File: src/rtl/decode_stage.sv
// -----------------------------------------------------------------------------
// decode_stage
//   RV32I instruction decoder with a one-deep registered output stage and
//   valid/ready handshaking on both sides. Decode is purely combinational from
//   instr; the result is captured on an accepted transfer, so out_valid rises
//   exactly one cycle after the instruction is taken.
//
//   Optional feature: define RV32M_EN to decode the M extension
//   (OP with funct7 = 0000001). Without it those encodings are illegal.
//
// Ports
//   clk, rst              clock, synchronous active-high reset
//   instr, in_valid       instruction in, qualified by in_valid
//   in_ready              stage can accept (output slot empty or draining)
//   flush                 drop the held result and block capture this cycle
//   out_valid, out_ready  result handshake
//   ALUOp .. ALUSelect    decoded control fields
//   rs1, rs2, rd          raw register fields (always extracted)
//   imm                   sign-extended immediate for the instruction format
//   illegal               result is an illegal instruction (controls zeroed)
//   illegal_count         saturating count of accepted illegal instructions
// -----------------------------------------------------------------------------
module decode_stage #(
  parameter int DATA_WIDTH        = 32,
  parameter int ALUOP_WIDTH       = 5,
  parameter int TYPE_WIDTH        = 3,
  parameter int DTYPE_WIDTH       = 3,
  parameter int BRANCH_TYPE_WIDTH = 3,
  parameter int ALUSELECT_WIDTH   = 2,
  parameter int COUNT_WIDTH       = 16
) (
  input  logic                         clk,
  input  logic                         rst,
  input  logic [DATA_WIDTH-1:0]        instr,
  input  logic                         in_valid,
  output logic                         in_ready,
  input  logic                         flush,
  input  logic                         out_ready,
  output logic                         out_valid,
  output logic [ALUOP_WIDTH-1:0]       ALUOp,
  output logic [TYPE_WIDTH-1:0]        rawType,
  output logic                         load,
  output logic [DTYPE_WIDTH-1:0]       dType,
  output logic                         MWE,
  output logic                         RWE,
  output logic [BRANCH_TYPE_WIDTH-1:0] branchType,
  output logic                         jump,
  output logic [ALUSELECT_WIDTH-1:0]   ALUSelect,
  output logic [4:0]                   rs1,
  output logic [4:0]                   rs2,
  output logic [4:0]                   rd,
  output logic [DATA_WIDTH-1:0]        imm,
  output logic                         illegal,
  output logic [COUNT_WIDTH-1:0]       illegal_count
);

  localparam logic [6:0] OPC_LUI    = 7'b0110111;
  localparam logic [6:0] OPC_AUIPC  = 7'b0010111;
  localparam logic [6:0] OPC_JAL    = 7'b1101111;
  localparam logic [6:0] OPC_JALR   = 7'b1100111;
  localparam logic [6:0] OPC_BRANCH = 7'b1100011;
  localparam logic [6:0] OPC_LOAD   = 7'b0000011;
  localparam logic [6:0] OPC_STORE  = 7'b0100011;
  localparam logic [6:0] OPC_OPIMM  = 7'b0010011;
  localparam logic [6:0] OPC_OP     = 7'b0110011;

  localparam logic [6:0] F7_ZERO = 7'b0000000;
  localparam logic [6:0] F7_ALT  = 7'b0100000;

  localparam logic [ALUOP_WIDTH-1:0] ALU_NONE = ALUOP_WIDTH'(0);
  localparam logic [ALUOP_WIDTH-1:0] ALU_SLL  = ALUOP_WIDTH'(1);
  localparam logic [ALUOP_WIDTH-1:0] ALU_SRL  = ALUOP_WIDTH'(2);
  localparam logic [ALUOP_WIDTH-1:0] ALU_SRA  = ALUOP_WIDTH'(3);
  localparam logic [ALUOP_WIDTH-1:0] ALU_ADD  = ALUOP_WIDTH'(4);
  localparam logic [ALUOP_WIDTH-1:0] ALU_SUB  = ALUOP_WIDTH'(5);
  localparam logic [ALUOP_WIDTH-1:0] ALU_AND  = ALUOP_WIDTH'(6);
  localparam logic [ALUOP_WIDTH-1:0] ALU_OR   = ALUOP_WIDTH'(7);
  localparam logic [ALUOP_WIDTH-1:0] ALU_XOR  = ALUOP_WIDTH'(8);
  localparam logic [ALUOP_WIDTH-1:0] ALU_SLTU = ALUOP_WIDTH'(9);
  localparam logic [ALUOP_WIDTH-1:0] ALU_SLT  = ALUOP_WIDTH'(10);
`ifdef RV32M_EN
  localparam logic [6:0]             F7_MULDIV = 7'b0000001;
  // MUL..REMU are consecutive codes in funct3 order
  localparam logic [ALUOP_WIDTH-1:0] ALU_MUL   = ALUOP_WIDTH'(11);
`endif

  localparam logic [TYPE_WIDTH-1:0] T_R = TYPE_WIDTH'(0);
  localparam logic [TYPE_WIDTH-1:0] T_I = TYPE_WIDTH'(1);
  localparam logic [TYPE_WIDTH-1:0] T_S = TYPE_WIDTH'(2);
  localparam logic [TYPE_WIDTH-1:0] T_B = TYPE_WIDTH'(3);
  localparam logic [TYPE_WIDTH-1:0] T_U = TYPE_WIDTH'(4);
  localparam logic [TYPE_WIDTH-1:0] T_J = TYPE_WIDTH'(5);

  localparam logic [DTYPE_WIDTH-1:0] DT_BU = DTYPE_WIDTH'(3);
  localparam logic [DTYPE_WIDTH-1:0] DT_HU = DTYPE_WIDTH'(4);

  localparam logic [BRANCH_TYPE_WIDTH-1:0] BR_BEQ  = BRANCH_TYPE_WIDTH'(0);
  localparam logic [BRANCH_TYPE_WIDTH-1:0] BR_BNE  = BRANCH_TYPE_WIDTH'(1);
  localparam logic [BRANCH_TYPE_WIDTH-1:0] BR_BLT  = BRANCH_TYPE_WIDTH'(2);
  localparam logic [BRANCH_TYPE_WIDTH-1:0] BR_BGE  = BRANCH_TYPE_WIDTH'(3);
  localparam logic [BRANCH_TYPE_WIDTH-1:0] BR_BLTU = BRANCH_TYPE_WIDTH'(4);
  localparam logic [BRANCH_TYPE_WIDTH-1:0] BR_BGEU = BRANCH_TYPE_WIDTH'(5);

  localparam logic [ALUSELECT_WIDTH-1:0] SEL_NONE = ALUSELECT_WIDTH'(0);
  localparam logic [ALUSELECT_WIDTH-1:0] SEL_IALU = ALUSELECT_WIDTH'(1);

  logic [6:0] opcode;
  logic [2:0] funct3;
  logic [6:0] funct7;

  assign opcode = instr[6:0];
  assign funct3 = instr[14:12];
  assign funct7 = instr[31:25];

  // ALU operation for OP / OP-IMM. Returns {bad, aluop}. For OP-IMM the
  // funct7 field is immediate data except on shifts, where it selects SRL/SRA.
  function automatic logic [ALUOP_WIDTH:0] alu_decode(input logic [2:0] f3,
                                                      input logic [6:0] f7,
                                                      input logic       is_op);
    logic [ALUOP_WIDTH-1:0] op;
    logic                   bad;
    op  = ALU_NONE;
    bad = 1'b0;
    case (f3)
      3'b000: begin
        op  = (is_op && f7 == F7_ALT) ? ALU_SUB : ALU_ADD;
        bad = is_op && (f7 != F7_ZERO) && (f7 != F7_ALT);
      end
      3'b001: begin op = ALU_SLL;  bad = (f7 != F7_ZERO);          end
      3'b010: begin op = ALU_SLT;  bad = is_op && (f7 != F7_ZERO); end
      3'b011: begin op = ALU_SLTU; bad = is_op && (f7 != F7_ZERO); end
      3'b100: begin op = ALU_XOR;  bad = is_op && (f7 != F7_ZERO); end
      3'b101: begin
        op  = (f7 == F7_ALT) ? ALU_SRA : ALU_SRL;
        bad = (f7 != F7_ZERO) && (f7 != F7_ALT);
      end
      3'b110: begin op = ALU_OR;   bad = is_op && (f7 != F7_ZERO); end
      default: begin op = ALU_AND; bad = is_op && (f7 != F7_ZERO); end
    endcase
    return {bad, op};
  endfunction

  // Combinational decode
  logic [ALUOP_WIDTH-1:0]       d_aluop, c_aluop;
  logic [TYPE_WIDTH-1:0]        d_type;
  logic                         d_load, d_mwe, d_rwe, d_jump, d_ill;
  logic                         c_load, c_mwe, c_rwe, c_jump;
  logic [DTYPE_WIDTH-1:0]       d_dtype;
  logic [BRANCH_TYPE_WIDTH-1:0] d_btype;
  logic [ALUSELECT_WIDTH-1:0]   c_sel;
  logic [DATA_WIDTH-1:0]        d_imm;

  always_comb begin
    d_aluop = ALU_NONE;
    d_type  = T_R;
    d_load  = 1'b0;
    d_dtype = '0;
    d_mwe   = 1'b0;
    d_rwe   = 1'b0;
    d_btype = '0;
    d_jump  = 1'b0;
    d_ill   = 1'b0;
    case (opcode)
      OPC_LUI, OPC_AUIPC: begin
        d_type = T_U; d_aluop = ALU_ADD; d_rwe = 1'b1;
      end
      OPC_JAL: begin
        d_type = T_J; d_jump = 1'b1; d_rwe = 1'b1;
      end
      OPC_JALR: begin
        d_type = T_I; d_aluop = ALU_ADD; d_jump = 1'b1; d_rwe = 1'b1;
        d_ill  = (funct3 != 3'b000);
      end
      OPC_BRANCH: begin
        d_type = T_B; d_aluop = ALU_SUB;
        case (funct3)
          3'b000:  d_btype = BR_BEQ;
          3'b001:  d_btype = BR_BNE;
          3'b100:  d_btype = BR_BLT;
          3'b101:  d_btype = BR_BGE;
          3'b110:  d_btype = BR_BLTU;
          3'b111:  d_btype = BR_BGEU;
          default: d_ill   = 1'b1;
        endcase
      end
      OPC_LOAD: begin
        d_type = T_I; d_aluop = ALU_ADD; d_load = 1'b1; d_rwe = 1'b1;
        case (funct3)
          3'b000, 3'b001, 3'b010: d_dtype = DTYPE_WIDTH'(funct3);
          3'b100:                 d_dtype = DT_BU;
          3'b101:                 d_dtype = DT_HU;
          default:                d_ill   = 1'b1;
        endcase
      end
      OPC_STORE: begin
        d_type = T_S; d_aluop = ALU_ADD; d_mwe = 1'b1;
        // B/H/W share the funct3 encoding with the dType codes
        if (funct3 <= 3'b010) d_dtype = DTYPE_WIDTH'(funct3);
        else                  d_ill   = 1'b1;
      end
      OPC_OPIMM: begin
        d_type = T_I; d_rwe = 1'b1;
        {d_ill, d_aluop} = alu_decode(funct3, funct7, 1'b0);
      end
      OPC_OP: begin
        d_type = T_R; d_rwe = 1'b1;
`ifdef RV32M_EN
        if (funct7 == F7_MULDIV) d_aluop = ALU_MUL + ALUOP_WIDTH'(funct3);
        else                     {d_ill, d_aluop} = alu_decode(funct3, funct7, 1'b1);
`else
        {d_ill, d_aluop} = alu_decode(funct3, funct7, 1'b1);
`endif
      end
      default: d_ill = 1'b1;  // includes compressed encodings (instr[1:0] != 11)
    endcase
  end

  // Illegal instructions keep their format fields but lose every side effect
  always_comb begin
    c_aluop = d_ill ? ALU_NONE : d_aluop;
    c_load  = d_load & ~d_ill;
    c_mwe   = d_mwe  & ~d_ill;
    c_rwe   = d_rwe  & ~d_ill;
    c_jump  = d_jump & ~d_ill;
    c_sel   = d_ill ? SEL_NONE : SEL_IALU;
  end

  always_comb begin
    d_imm = '0;
    case (d_type)
      T_I: d_imm = DATA_WIDTH'($signed(instr[31:20]));
      T_S: d_imm = DATA_WIDTH'($signed({instr[31:25], instr[11:7]}));
      T_B: d_imm = DATA_WIDTH'($signed({instr[31], instr[7], instr[30:25], instr[11:8], 1'b0}));
      T_U: d_imm = DATA_WIDTH'($signed({instr[31:12], 12'b0}));
      T_J: d_imm = DATA_WIDTH'($signed({instr[31], instr[19:12], instr[20], instr[30:21], 1'b0}));
      default: d_imm = '0;
    endcase
  end

  // Output register stage
  logic                         valid_reg;
  logic [ALUOP_WIDTH-1:0]       aluop_reg;
  logic [TYPE_WIDTH-1:0]        type_reg;
  logic                         load_reg, mwe_reg, rwe_reg, jump_reg, ill_reg;
  logic [DTYPE_WIDTH-1:0]       dtype_reg;
  logic [BRANCH_TYPE_WIDTH-1:0] btype_reg;
  logic [ALUSELECT_WIDTH-1:0]   sel_reg;
  logic [4:0]                   rs1_reg, rs2_reg, rd_reg;
  logic [DATA_WIDTH-1:0]        imm_reg;
  logic [COUNT_WIDTH-1:0]       cnt_reg;

  assign in_ready = !valid_reg || out_ready;

  always_ff @(posedge clk) begin
    if (rst) begin
      valid_reg <= 1'b0;
      aluop_reg <= '0;
      type_reg  <= '0;
      load_reg  <= 1'b0;
      dtype_reg <= '0;
      mwe_reg   <= 1'b0;
      rwe_reg   <= 1'b0;
      btype_reg <= '0;
      jump_reg  <= 1'b0;
      sel_reg   <= '0;
      rs1_reg   <= '0;
      rs2_reg   <= '0;
      rd_reg    <= '0;
      imm_reg   <= '0;
      ill_reg   <= 1'b0;
      cnt_reg   <= '0;
    end else if (flush) begin
      // flush wins over a simultaneous transfer: nothing is captured or counted
      valid_reg <= 1'b0;
    end else if (in_valid && in_ready) begin
      valid_reg <= 1'b1;
      aluop_reg <= c_aluop;
      type_reg  <= d_type;
      load_reg  <= c_load;
      dtype_reg <= d_dtype;
      mwe_reg   <= c_mwe;
      rwe_reg   <= c_rwe;
      btype_reg <= d_btype;
      jump_reg  <= c_jump;
      sel_reg   <= c_sel;
      rs1_reg   <= instr[19:15];
      rs2_reg   <= instr[24:20];
      rd_reg    <= instr[11:7];
      imm_reg   <= d_imm;
      ill_reg   <= d_ill;
      if (d_ill && cnt_reg != '1) cnt_reg <= cnt_reg + 1'b1;
    end else if (out_ready) begin
      valid_reg <= 1'b0;
    end
  end

  assign out_valid     = valid_reg;
  assign ALUOp         = aluop_reg;
  assign rawType       = type_reg;
  assign load          = load_reg;
  assign dType         = dtype_reg;
  assign MWE           = mwe_reg;
  assign RWE           = rwe_reg;
  assign branchType    = btype_reg;
  assign jump          = jump_reg;
  assign ALUSelect     = sel_reg;
  assign rs1           = rs1_reg;
  assign rs2           = rs2_reg;
  assign rd            = rd_reg;
  assign imm           = imm_reg;
  assign illegal       = ill_reg;
  assign illegal_count = cnt_reg;

endmodule

File: config.mk
export PLATFORM = asap7
export DESIGN_NAME = decode_stage
export DESIGN_NICKNAME = d
export VERILOG_FILES = /design/src/rtl/decode_stage.sv
export SDC_FILE = /design/constraint.sdc
export NUM_CORES = 1
export LEC_CHECK = 0
export ABC_AREA = 1
export ABC_CLOCK_PERIOD_IN_PS = 570
export BUFFER_PORTS_ARGS = -buffer_cell BUFx4_ASAP7_75t_R
export CORE_MARGIN = 1
export CORE_UTILIZATION = 45
export CORNER = WC
export CTS_CLUSTER_SIZE = 40
export DETAILED_ROUTE_END_ITERATION = 16
export GPL_ROUTABILITY_DRIVEN = 0
export PLACE_DENSITY = 0.66
export SETUP_SLACK_MARGIN = 2.0
export SYNTH_ARGS = -nofsm -noshare
export SYNTH_HDL_FRONTEND = slang
export SYNTH_SLANG_ARGS = --single-unit
File: constraint.sdc
# times in ps, capacitances in fF
create_clock -name clk -period 570 [get_ports clk]
set_clock_uncertainty 15 [all_clocks]
set_input_delay 57 -clock clk [delete_from_list [all_inputs] [get_ports clk]]
set_output_delay 57 -clock clk [all_outputs]
set_load 2 [all_outputs]
==> run summary, run 1 <==
============================================================================================
Number of warnings reported in the yosys synthesis log                                     1
DRC violations left                                                                        0
Final worst slack                                                                    37.7 ps
Crit path launch type                                                              flip-flop
Via count of the first global-routing pass                                              4846
Area of the core                                                                    156 um^2
Vias per std cell                                                                       6.37
Depth of the worst hold-timing path                                                        3
Detail Route M3 WL                                                                    691 um
Number of unique standard cell types used by synthesis                                    38
Required time at the worst-slack endpoint                                             623 ps
Synthesized area per cell                                                         0.122 um^2
Reg-to-reg startpoint                                                           illegal_count[0]$_SDFFE_PP0P_
Tightest Pin Transition                                                               198 ps
Most frequent standard cell in the layout excluding fill and tap cells                 BUFx4
Wire length of the first global-routing pass                                         2400 um
Maxcap violations                                                                          0
Effective utilization at floorplan                                                     0.459
Detailed Route WL                                                                    1500 um
Peak Freq                                                                           1880 MHz
Count of input and output buffers                                                        120
Remaining global-route overflow                                                            0
Max VDD drop                                                                         1.28 mV
Final-report setup violation count                                                         0
Start point of the worst min-delay path                                            instr[23]
Post-synthesis sequential area ratio                                                   0.338
Proportion of power drawn by combinational gates                                       0.183
Total negative slack for setup checks                                                   0 ps
Outcome                                                                         finished, final reports clean
Clock-pin slew of the registers on the worst-case setup and hold paths                 41 ps
CTS Root Cell                                                                          BUFx4
Dominant combinational cell family by area after synthesis                      simple AND/OR/NAND/NOR gates
Number of buffers created by CTS                                                           9
Share of power burned in registers                                                     0.524
Worst setup path startpoint                                                     illegal_count[0]$_SDFFE_PP0P_
Power density over cell area                                                    3150 nW/um^2
Site Rows                                                                                 46
Vias post-DR                                                                            5088
Unrepaired setup endpoints after global routing                                        false
Most common flop cell mapped by yosys                                               DFFHQNx1
Basic-gate share of the synthesized area counting and, or, nand and nor cells          0.271
Total Die Area                                                                      214 um^2
Die span in x                                                                        14.6 um
Net count of the finished layout                                                         740
Maximum fanout along the worst path                                                       14
Hold/Removal Path Class                                                               in2reg
Routed length per placed instance                                                    1.87 um
Total count of hold-check failures in the final report                                     0
Most frequent cells in the layout                                               BUFx4 (129), INVx1 (110), DFFHQNx1 (83), NAND2x1 (59), AOI21x1 (44)
Tcrit/Tclk final                                                                       0.934
Sink of the worst hold path                                                     imm[23]$_SDFFE_PP0P_
Worst R2R Path Depth                                                                      11
CP endpoint kind                                                                   flip-flop
Clk Latency, worst-skew pair                                                           95 ps
Crit Reg-Reg Endpoint                                                           illegal_count[1]$_SDFFE_PP0P_
Hold_ws                                                                              6.88 ps
Final worst path period need                                                          532 ps
Normalized max-slew margin                                                             0.381
Share of cells above drive strength 1                                                  0.369
#FFs+latches synth                                                                        83
Switching portion of total power                                                       0.288
Clk network pwr share                                                                  0.292
DRT antenna net count                                                                      0
Mapped Area                                                                        71.7 um^2
Number of antenna cells inserted                                                           0
CTS sink count                                                                            83
Final Max Tran Viols                                                                       0
Die span in y                                                                        14.6 um
Post-synthesis xor/xnor area fraction                                                 0.0224
Worst setup slack before clock tree synthesis                                        42.6 ps
Boundary Pins                                                                            123
Synth area leader                                                                   DFFHQNx1
Leak Pwr                                                                             1210 nW
M2 routed wirelength after detailed routing                                           614 um
Top-area cell type share of the netlist area                                           0.338
CTS H-tree lvls                                                                            3
Critical path data arrival time                                                       585 ps
Top cells by area, synth                                                        DFFHQNx1 (34%), NAND2x1 (7.2%), AOI21x1 (7.2%)
Count of routing violations after the opening detailed-route iteration                    80
Syn Inst Count                                                                           587
Maximum clock insertion buffer count                                                       2
Number of flip-flops in the largest register                                              32
HPWL Detailed                                                                        1170 um
Adder and majority gate portion of the synthesized area                                    0
Worst reg2reg setup slack                                                              38 ps
Layout Area Growth over Synthesis                                                      21.1%
Total global routing track utilization                                                0.0885
Setup CP Type                                                                        reg2reg
Maximum number of pins on one net before global-route repair                              52
TritonCTS clock tree                                                                    done
Sw power                                                                           0.0785 mW
Async SR Flop Fraction                                                                     0
First-pass detailed-route iteration total                                                  4
M4 WL                                                                                 111 um
Post-synthesis compound-gate area fraction                                             0.241
Internal power                                                                      0.193 mW
============================================================================================
## area by class of cell
class                           instances  area, um^2
Clock buffer                           11        1.15
Clock inverter                          4       0.612
Fill cell                             878        69.5
Inverter                              120        5.48
Multi-Input combinational cell        343        38.3
Sequential cell                        83        24.2
Tap cell                               92        2.68
Tie cell                                2      0.0875
Timing Repair Buffer                  144        14.2
## kinds of logic (layout without fill, tap and decap cells)
group | after synthesis | after routing
AO/OA/AOI/OAI | 144 | 144
buffers and inverters | 160 | 279
other | 1 | 2
flip-flops | 83 | 83
XOR/XNOR | 10 | 10
AND/OR/NAND/NOR | 189 | 189
## per-stage QoR
step	cells	instance area, um^2	total power [mW]	utilization
after global routing	799	86.8	0.282	0.555
after CTS	797	86.6	0.275	0.554
after floorplan	588	71.7	0.182	-
after detailed placement	770	84.0	0.198	0.537
final	799	86.8	0.273	0.555
after global placement	770	84.0	0.198	0.537
## power by group through the flow
stage | sequential [mW] | clock, mW | combinational, mW
2_1_floorplan | 0.149 | 0 | 0.0336
4_1_cts | 0.143 | 0.0817 | 0.0504
3_3_place_gp | 0.149 | 0 | 0.0488
3_5_place_dp | 0.149 | 0 | 0.0491
6_report | 0.143 | 0.0798 | 0.0501
5_1_grt | 0.143 | 0.0859 | 0.0527
## critical path: stages, from the launching register on
cell and delay [ps]:
DFFHQNx1 105, NOR2x1 47, NAND2x1 42, NOR2x1 31, NAND2x1 24, NOR2x1 26
NAND3x1 37, NOR3x2 47, NOR2x2 20, BUFx5 62, NAND2x1 26, AOI21x1 21
## layer usage
metal	vias to the layer above	track usage	share of wire
M1	2072	-	-
M2	2689	0.204	0.41
M3	249	0.167	0.46
M4	78	0.0227	0.074
M5	0	0.0400	0.054
M6	0	0	0
M7	-	0	0
## how the worst max path moves through the flow
| stage | to | slack, ps | depth (start not counted) |
|---|---|---|---|
| after floorplan | illegal_count[10]$_SDFFE_PP0P_ | 78 | 11 |
| after detailed placement | illegal_count[1]$_SDFFE_PP0P_ | 43 | 11 |
| after global placement | illegal_count[0]$_SDFFE_PP0P_ | 53 | 11 |
| after CTS | illegal_count[1]$_SDFFE_PP0P_ | 35 | 11 |
| after global routing | illegal_count[3]$_SDFFE_PP0P_ | 14 | 11 |
| final | illegal_count[1]$_SDFFE_PP0P_ | 38 | 11 |
## timing repair
action	CTS	global route
hold endpoints to repair	11	2
resized for setup	0	0
setup buffers	0	0
hold buffers	12	2
## cells in the mapped netlist, types with 3 or more instances
library cell / n
AND2x2: 16
AND3x1: 16
AO21x1: 24
AO22x1: 4
AOI21x1: 44
AOI221x1: 12
AOI22x1: 9
BUFx12f: 3
BUFx2: 33
DFFHQNx1: 83
INVx1: 110
INVx2: 8
NAND2x1: 59
NAND2x2: 15
NAND3x1: 8
NOR2x1: 41
NOR2x2: 8
OA211x2: 9
OA21x2: 20
OAI21x1: 19
OR2x2: 7
OR3x1: 7
XOR2x2: 10
(Power assumes the default switching activity.)
==> run 2, diff against run 1 <==
- ABC_CLOCK_PERIOD_IN_PS: 570 -> 500
- clock period: 570 -> 500 ps (I/O delays scaled with it)
==> run 2 against run 1 <==
Worst setup slack lost 20 ps. Register-to-register slack lost 20 ps. Power grew 26%. First-iteration DRC count grew 3.8%. Sequential power grew 14%. Utilization grew 1.2 points. Clock-buffer cell count grew 3. Global-route usage is essentially flat. Sequential share of layout area shrank 0.59 points. Clock power grew 55%. Via count grew 1.3%. Critical path type unchanged. Largest cell class unchanged. Largest power group unchanged.
==> run summary, run 2 (same netlist as run 1, synthesis figures left out) <==
=====================================================================================
Ordered list of cells on the worst path                                  NOR2x1 > INVx1 > AND3x1 > INVx4 > BUFx2 > OR2x2 > OA211x2
Outcome                                                                  finished, final reports clean
Total count of hold-check failures in the final report                              0
CTS sink count                                                                     83
Critical path data arrival time                                                559 ps
HPWL Detailed                                                                 1170 um
Final worst slack                                                             18.1 ps
Count of input and output buffers                                                 120
Post-layout instance count excluding filler cells                                 813
Number of flip-flops in the largest register                                       32
DRT antenna net count                                                               0
Crit path launch type                                                       flip-flop
Via count of the first global-routing pass                                       4971
Total global routing track utilization                                         0.0882
Area of the core                                                             156 um^2
Hold/Removal Path Class                                                        in2reg
Maximum number of pins on one net before global-route repair                       52
Number of filler instances in the final layout                                    897
Maximum clock insertion buffer count                                                2
Remaining global-route overflow                                                     0
DRC violations left                                                                 0
Layout Area Growth over Synthesis                                               23.7%
Final Max Tran Viols                                                                0
Unrepaired setup endpoints after global routing                                  true
Effective utilization at floorplan                                              0.459
TritonCTS clock tree                                                             done
Clk Latency, worst-skew pair                                                    94 ps
Peak Freq                                                                    2080 MHz
Clock-pin slew of the registers on the worst-case setup and hold paths          40 ps
Cell with the largest stage delay on the worst path                          DFFHQNx1
Detailed Route WL                                                             1500 um
Share of cells above drive strength 1                                           0.383
Boundary Pins                                                                     123
Tightest Pin Transition                                                        192 ps
Final worst path period need                                                   482 ps
Normalized max-slew margin                                                      0.400
CTS Root Cell                                                                   BUFx4
Largest incremental delay on the critical path                                  90 ps
Site Rows                                                                          46
Net count of the finished layout                                                  753
Wire length of the first global-routing pass                                  2400 um
Setup CP Type                                                                 reg2reg
Vias post-DR                                                                     5155
Required time at the worst-slack endpoint                                      577 ps
Leak Pwr                                                                      1260 nW
Count of routing violations after the opening detailed-route iteration             83
Final-report setup violation count                                                  0
Maxcap violations                                                                   0
Routed length per placed instance                                             1.85 um
Total Die Area                                                               214 um^2
Most frequent cells in the layout                                        BUFx4 (129), INVx1 (110), DFFHQNx1 (83), NAND2x1 (59), AOI21x1 (44)
CTS H-tree lvls                                                                     3
Most frequent standard cell in the layout excluding fill and tap cells          BUFx4
First-pass detailed-route iteration total                                           5
Die span in y                                                                 14.6 um
Die span in x                                                                 14.6 um
Tcrit/Tclk final                                                                0.964
Vias per std cell                                                                6.34
DP Cell Count                                                                     777
Number of buffers created by CTS                                                    9
Max VDD drop                                                                  1.34 mV
Worst setup slack before clock tree synthesis                                 14.4 ps
CP endpoint kind                                                            flip-flop
Power density over cell area                                             3900 nW/um^2
Total negative slack for setup checks                                            0 ps
Number of antenna cells inserted                                                    0
Maximum fanout along the worst path                                                18
=====================================================================================
## run 2: worst paths after layout
path / from / to / slack [ps] / cells past startpoint
hold / removal: instr[10] / rd[3]$_SDFFE_PP0P_ / 8 / 3
hold reg to reg: illegal$_SDFFE_PP0P_ / illegal$_SDFFE_PP0P_ / 75 / 1
setup reg to reg: out_valid$_SDFFE_PP0P_ / rs1[0]$_SDFFE_PP0P_ / 18 / 7
setup / recovery: out_valid$_SDFFE_PP0P_ / rs1[0]$_SDFFE_PP0P_ / 18 / 7
## run 2: critical path: cells and delay by family, from the launching register on
kind,cells,cell delay (ps)
AO/OA/AOI/OAI,1,54
buffers and inverters,3,149
flip-flops,1,90
AND/OR/NAND/NOR,3,166
## run 2: repair_timing
action / 4_1_cts / 5_1_grt
hold endpoints to repair: 18 / 0
gates resized for setup: 0 / 2
endpoints found under the setup margin: 0 / 23
setup buffers: 0 / 2
hold buffers: 18 / 0
## run 2: power by group
part | switching [mW] | total (mW) | leakage [nW] | internal [mW]
clock network | 0.0563 | 0.124 | 44.2 | 0.0674
logic | 0.0315 | 0.0586 | 1000 | 0.0261
registers | 0.00266 | 0.163 | 216 | 0.160
## run 2: final cells by class
cell class,instances,area (um^2),share of cell area
well taps,92,2.68,0.0303
flip-flops and latches,83,24.2,0.273
multi-input cells,343,38.4,0.433
clock inverters,2,0.219,0.00247
inverters,120,5.48,0.0619
tie cells,2,0.0875,0.000987
repair buffers,157,15.4,0.174
clock buffers,14,2.14,0.0242
## run 2: routing by layer
metal,wire [um],track usage,up-vias
M1,-,-,2099
M2,600,0.199,2719
M3,716,0.175,263
M4,121,0.0244,74
M5,62,0.0312,0
M6,0,0,0
M7,0,0,-
## run 2: through the flow
stage	instance area [um^2]	total power, mW	utilization	hold WS, ps
3_3_place_gp	84.7	0.226	0.542	72.1
4_1_cts	88.4	0.348	0.565	3.87
6_report	88.6	0.345	0.567	8.32
5_1_grt	88.6	0.356	0.567	0.310
3_5_place_dp	84.7	0.226	0.542	72.0
2_1_floorplan	71.7	0.208	-	45.7
==> run 3, diff against run 2 <==
- ABC_AREA: 1 -> 0
- PLACE_DENSITY: 0.66 -> 0.67
==> run 3 against run 2 <==
Clock power shrank 23%. Utilization decreased by 0.96 points. Critical path type unchanged. First-iteration DRC count up 100%. Non-clock buffer count rose by 14. Wire length shrank 4.2%. Critical path depth is 1 higher. Power down 11%. Critical endpoint is now illegal_count[8]$_SDFFE_PP0P_. Area after synthesis down 9.5%. Via count shrank 0.93%.
==> run summary, run 3 <==
=====================================================================================
Outcome                                                                  finished, final reports clean
Die span in x                                                                 14.0 um
DRT antenna net count                                                               0
Count of routing violations after the opening detailed-route iteration            168
Number of filler instances in the final layout                                    794
Number of warnings reported in the yosys synthesis log                              1
CTS Root Cell                                                                   BUFx4
Critical path data arrival time                                                564 ps
Worst R2R Path Depth                                                                8
Normalized max-slew margin                                                      0.546
Leak Pwr                                                                      1230 nW
Maxcap violations                                                                   0
Internal power                                                               0.229 mW
Hold/Removal Path Class                                                        in2reg
Share of power burned in registers                                              0.524
Start point of the worst min-delay path                                         flush
Required time at the worst-slack endpoint                                      573 ps
Depth of the worst hold-timing path                                                 3
Synthesized area per cell                                                  0.117 um^2
Most common flop cell mapped by yosys                                        DFFHQNx1
Clock-pin slew of the registers on the worst-case setup and hold paths          37 ps
Sink of the worst hold path                                              out_valid$_SDFFE_PP0P_
Unrepaired setup endpoints after global routing                                  true
Net count of the finished layout                                                  699
Boundary Pins                                                                     123
CTS sink count                                                                     83
Share of the core filled with cells in the final layout                         0.558
CP endpoint kind                                                            flip-flop
Final Max Tran Viols                                                                0
Worst reg2reg setup slack                                                       10 ps
Most frequent cells in the layout                                        BUFx4 (129), INVx1 (107), DFFHQNx1 (83), BUFx2 (43), OA211x2 (37)
Sw power                                                                    0.0785 mW
Clk Latency, worst-skew pair                                                    92 ps
Setup CP Type                                                                 reg2reg
Die span in y                                                                 14.0 um
Total count of hold-check failures in the final report                              0
Area used by multi-input combinational logic                                29.3 um^2
Max VDD drop                                                                  1.19 mV
Area of the core                                                             142 um^2
Power density over cell area                                             3900 nW/um^2
Mapped Area                                                                 64.9 um^2
Maximum clock insertion buffer count                                                2
DRC violations left                                                                 0
Tcrit/Tclk final                                                                0.981
Synth area leader                                                            DFFHQNx1
Number of unique standard cell types used by synthesis                             27
Number of flip-flops in the largest register                                       32
Total Die Area                                                               196 um^2
Maximum number of pins on one net before global-route repair                       62
Final worst slack                                                             9.53 ps
TritonCTS clock tree                                                             done
Most frequent standard cell in the layout excluding fill and tap cells          BUFx4
Vias post-DR                                                                     5107
Post-synthesis sequential area ratio                                            0.373
Worst setup path startpoint                                              illegal_count[3]$_SDFFE_PP0P_
Peak Freq                                                                    2040 MHz
Via count of the first global-routing pass                                       4683
Worst setup slack before clock tree synthesis                                -35.6 ps
Total global routing track utilization                                         0.0873
Number of antenna cells inserted                                                    0
#FFs+latches synth                                                                 83
Final worst path period need                                                   490 ps
Proportion of power drawn by combinational gates                                0.167
Layout Area Growth over Synthesis                                               21.8%
Detailed Route WL                                                             1440 um
Number of buffers created by CTS                                                    9
Maximum fanout along the worst path                                                 8
Routed length per placed instance                                             1.90 um
Sequential cell area                                                        24.2 um^2
Count of input and output buffers                                                 120
Reg-to-reg startpoint                                                    illegal_count[3]$_SDFFE_PP0P_
Total negative slack for setup checks                                            0 ps
Vias per std cell                                                                6.76
Crit Reg-Reg Endpoint                                                    illegal_count[8]$_SDFFE_PP0P_
HPWL Detailed                                                                 1070 um
Hold_ws                                                                       12.2 ps
Top cells by area, synth                                                 DFFHQNx1 (37%), INVx1 (7.3%), BUFx2 (7.2%)
Final cell area excluding filler cells                                      79.1 um^2
Site Rows                                                                          44
Tightest Pin Transition                                                        145 ps
Most frequent cells after synthesis                                      INVx1 (108), DFFHQNx1 (83), BUFx2 (64)
First-pass detailed-route iteration total                                           3
Clk network pwr share                                                           0.309
Crit path launch type                                                       flip-flop
Switching portion of total power                                                0.254
Final-report setup violation count                                                  0
Post-place instance area                                                    76.3 um^2
CTS H-tree lvls                                                                     3
Top-area cell type share of the netlist area                                    0.373
Syn Inst Count                                                                    557
Share of cells above drive strength 1                                           0.444
Wire length of the first global-routing pass                                  2210 um
Count leader, synth                                                             INVx1
Async SR Flop Fraction                                                              0
Remaining global-route overflow                                                     0
Effective utilization at floorplan                                              0.458
=====================================================================================
-- run 3: cell count changes after synthesis, moves of 12 or more --
| cell | previous run | this run |
|---|---|---|
| AOI21x1 | 44 | 2 |
| NAND2x1 | 59 | 19 |
| BUFx2 | 33 | 64 |
| OA211x2 | 9 | 37 |
| NOR2x1 | 41 | 16 |
| AO221x1 | 0 | 15 |
| NAND2x2 | 15 | 0 |
| OA21x2 | 20 | 33 |
| OR4x1 | 0 | 13 |
| AOI221x1 | 12 | 0 |
-- run 3: through the flow --
stage          instances  power (mW)
6_report             755       0.309
5_1_grt              755       0.318
4_1_cts              750       0.311
3_5_place_dp         727       0.219
3_3_place_gp         727       0.219
2_1_floorplan        558       0.202
-- run 3: worst max path at each step --
stage | slack [ps] | cells past startpoint | endpoint
after global placement | -31 | 9 | illegal_count[6]$_SDFFE_PP0P_
after floorplan | -18 | 8 | illegal_count[12]$_SDFFE_PP0P_
after global routing | -5 | 7 | illegal_count[11]$_SDFFE_PP0P_
final | 10 | 8 | illegal_count[8]$_SDFFE_PP0P_
after CTS | 2 | 7 | illegal_count[11]$_SDFFE_PP0P_
after detailed placement | -36 | 9 | illegal_count[8]$_SDFFE_PP0P_
-- run 3: logic make-up (layout without fill, tap and decap cells) --
logic type | Yosys count | in the layout | share of synthesized area
buffers and inverters | 186 | 295 | 0.174
AND/OR/NAND/NOR | 145 | 145 | 0.207
AO/OA/AOI/OAI | 141 | 141 | 0.243
flip-flops | 83 | 83 | 0.373
other | 1 | 2 | 0.000674
XOR/XNOR | 1 | 1 | 0.00247
-- run 3: worst max-delay path, cell delays in order, from the launching register on --
cell      delay (ps)
DFFHQNx1          84
OR5x1             83
OR5x1             88
BUFx3             39
NOR2x2            27
BUFx6f            36
OR5x1             39
OAI21x1           16
OA211x2           55
-- run 3: power groups by stage --
stage	Clock [mW]	Sequential, mW	Combinational (mW)
2_1_floorplan	0	0.168	0.0334
3_3_place_gp	0	0.168	0.0505
3_5_place_dp	0	0.168	0.0508
4_1_cts	0.0974	0.162	0.0516
5_1_grt	0.102	0.162	0.0539
6_report	0.0954	0.162	0.0514
-- run 3: area by class of cell --
| type | instances | area share |
|---|---|---|
| clock buffer | 14 | 0.0195 |
| clock inverter | 2 | 0.00240 |
| inverter | 108 | 0.0599 |
| multi-input combinational | 287 | 0.371 |
| sequential | 83 | 0.306 |
| tap | 88 | 0.0325 |
| tie | 2 | 0.00111 |
| timing repair buffer | 171 | 0.207 |
-- run 3: per-layer routing --
| layer | wire (um) | global-route usage | vias to the layer above | part of all wire |
|---|---|---|---|---|
| M4 | 149 | 0.0386 | 66 | 0.10 |
| M6 | 0 | 0 | 0 | 0 |
| M3 | 636 | 0.158 | 305 | 0.44 |
| M5 | 54 | 0.0316 | 0 | 0.038 |
| M1 | - | - | 2042 | - |
| M2 | 596 | 0.201 | 2694 | 0.41 |
| M7 | 0 | 0 | - | 0 |
-- run 3: what timing repair did --
action,in CTS,in global routing
setup buffers,0,5
gates resized for setup,0,3
hold endpoints to repair,7,0
hold buffers,7,0
setup endpoints to repair,0,2
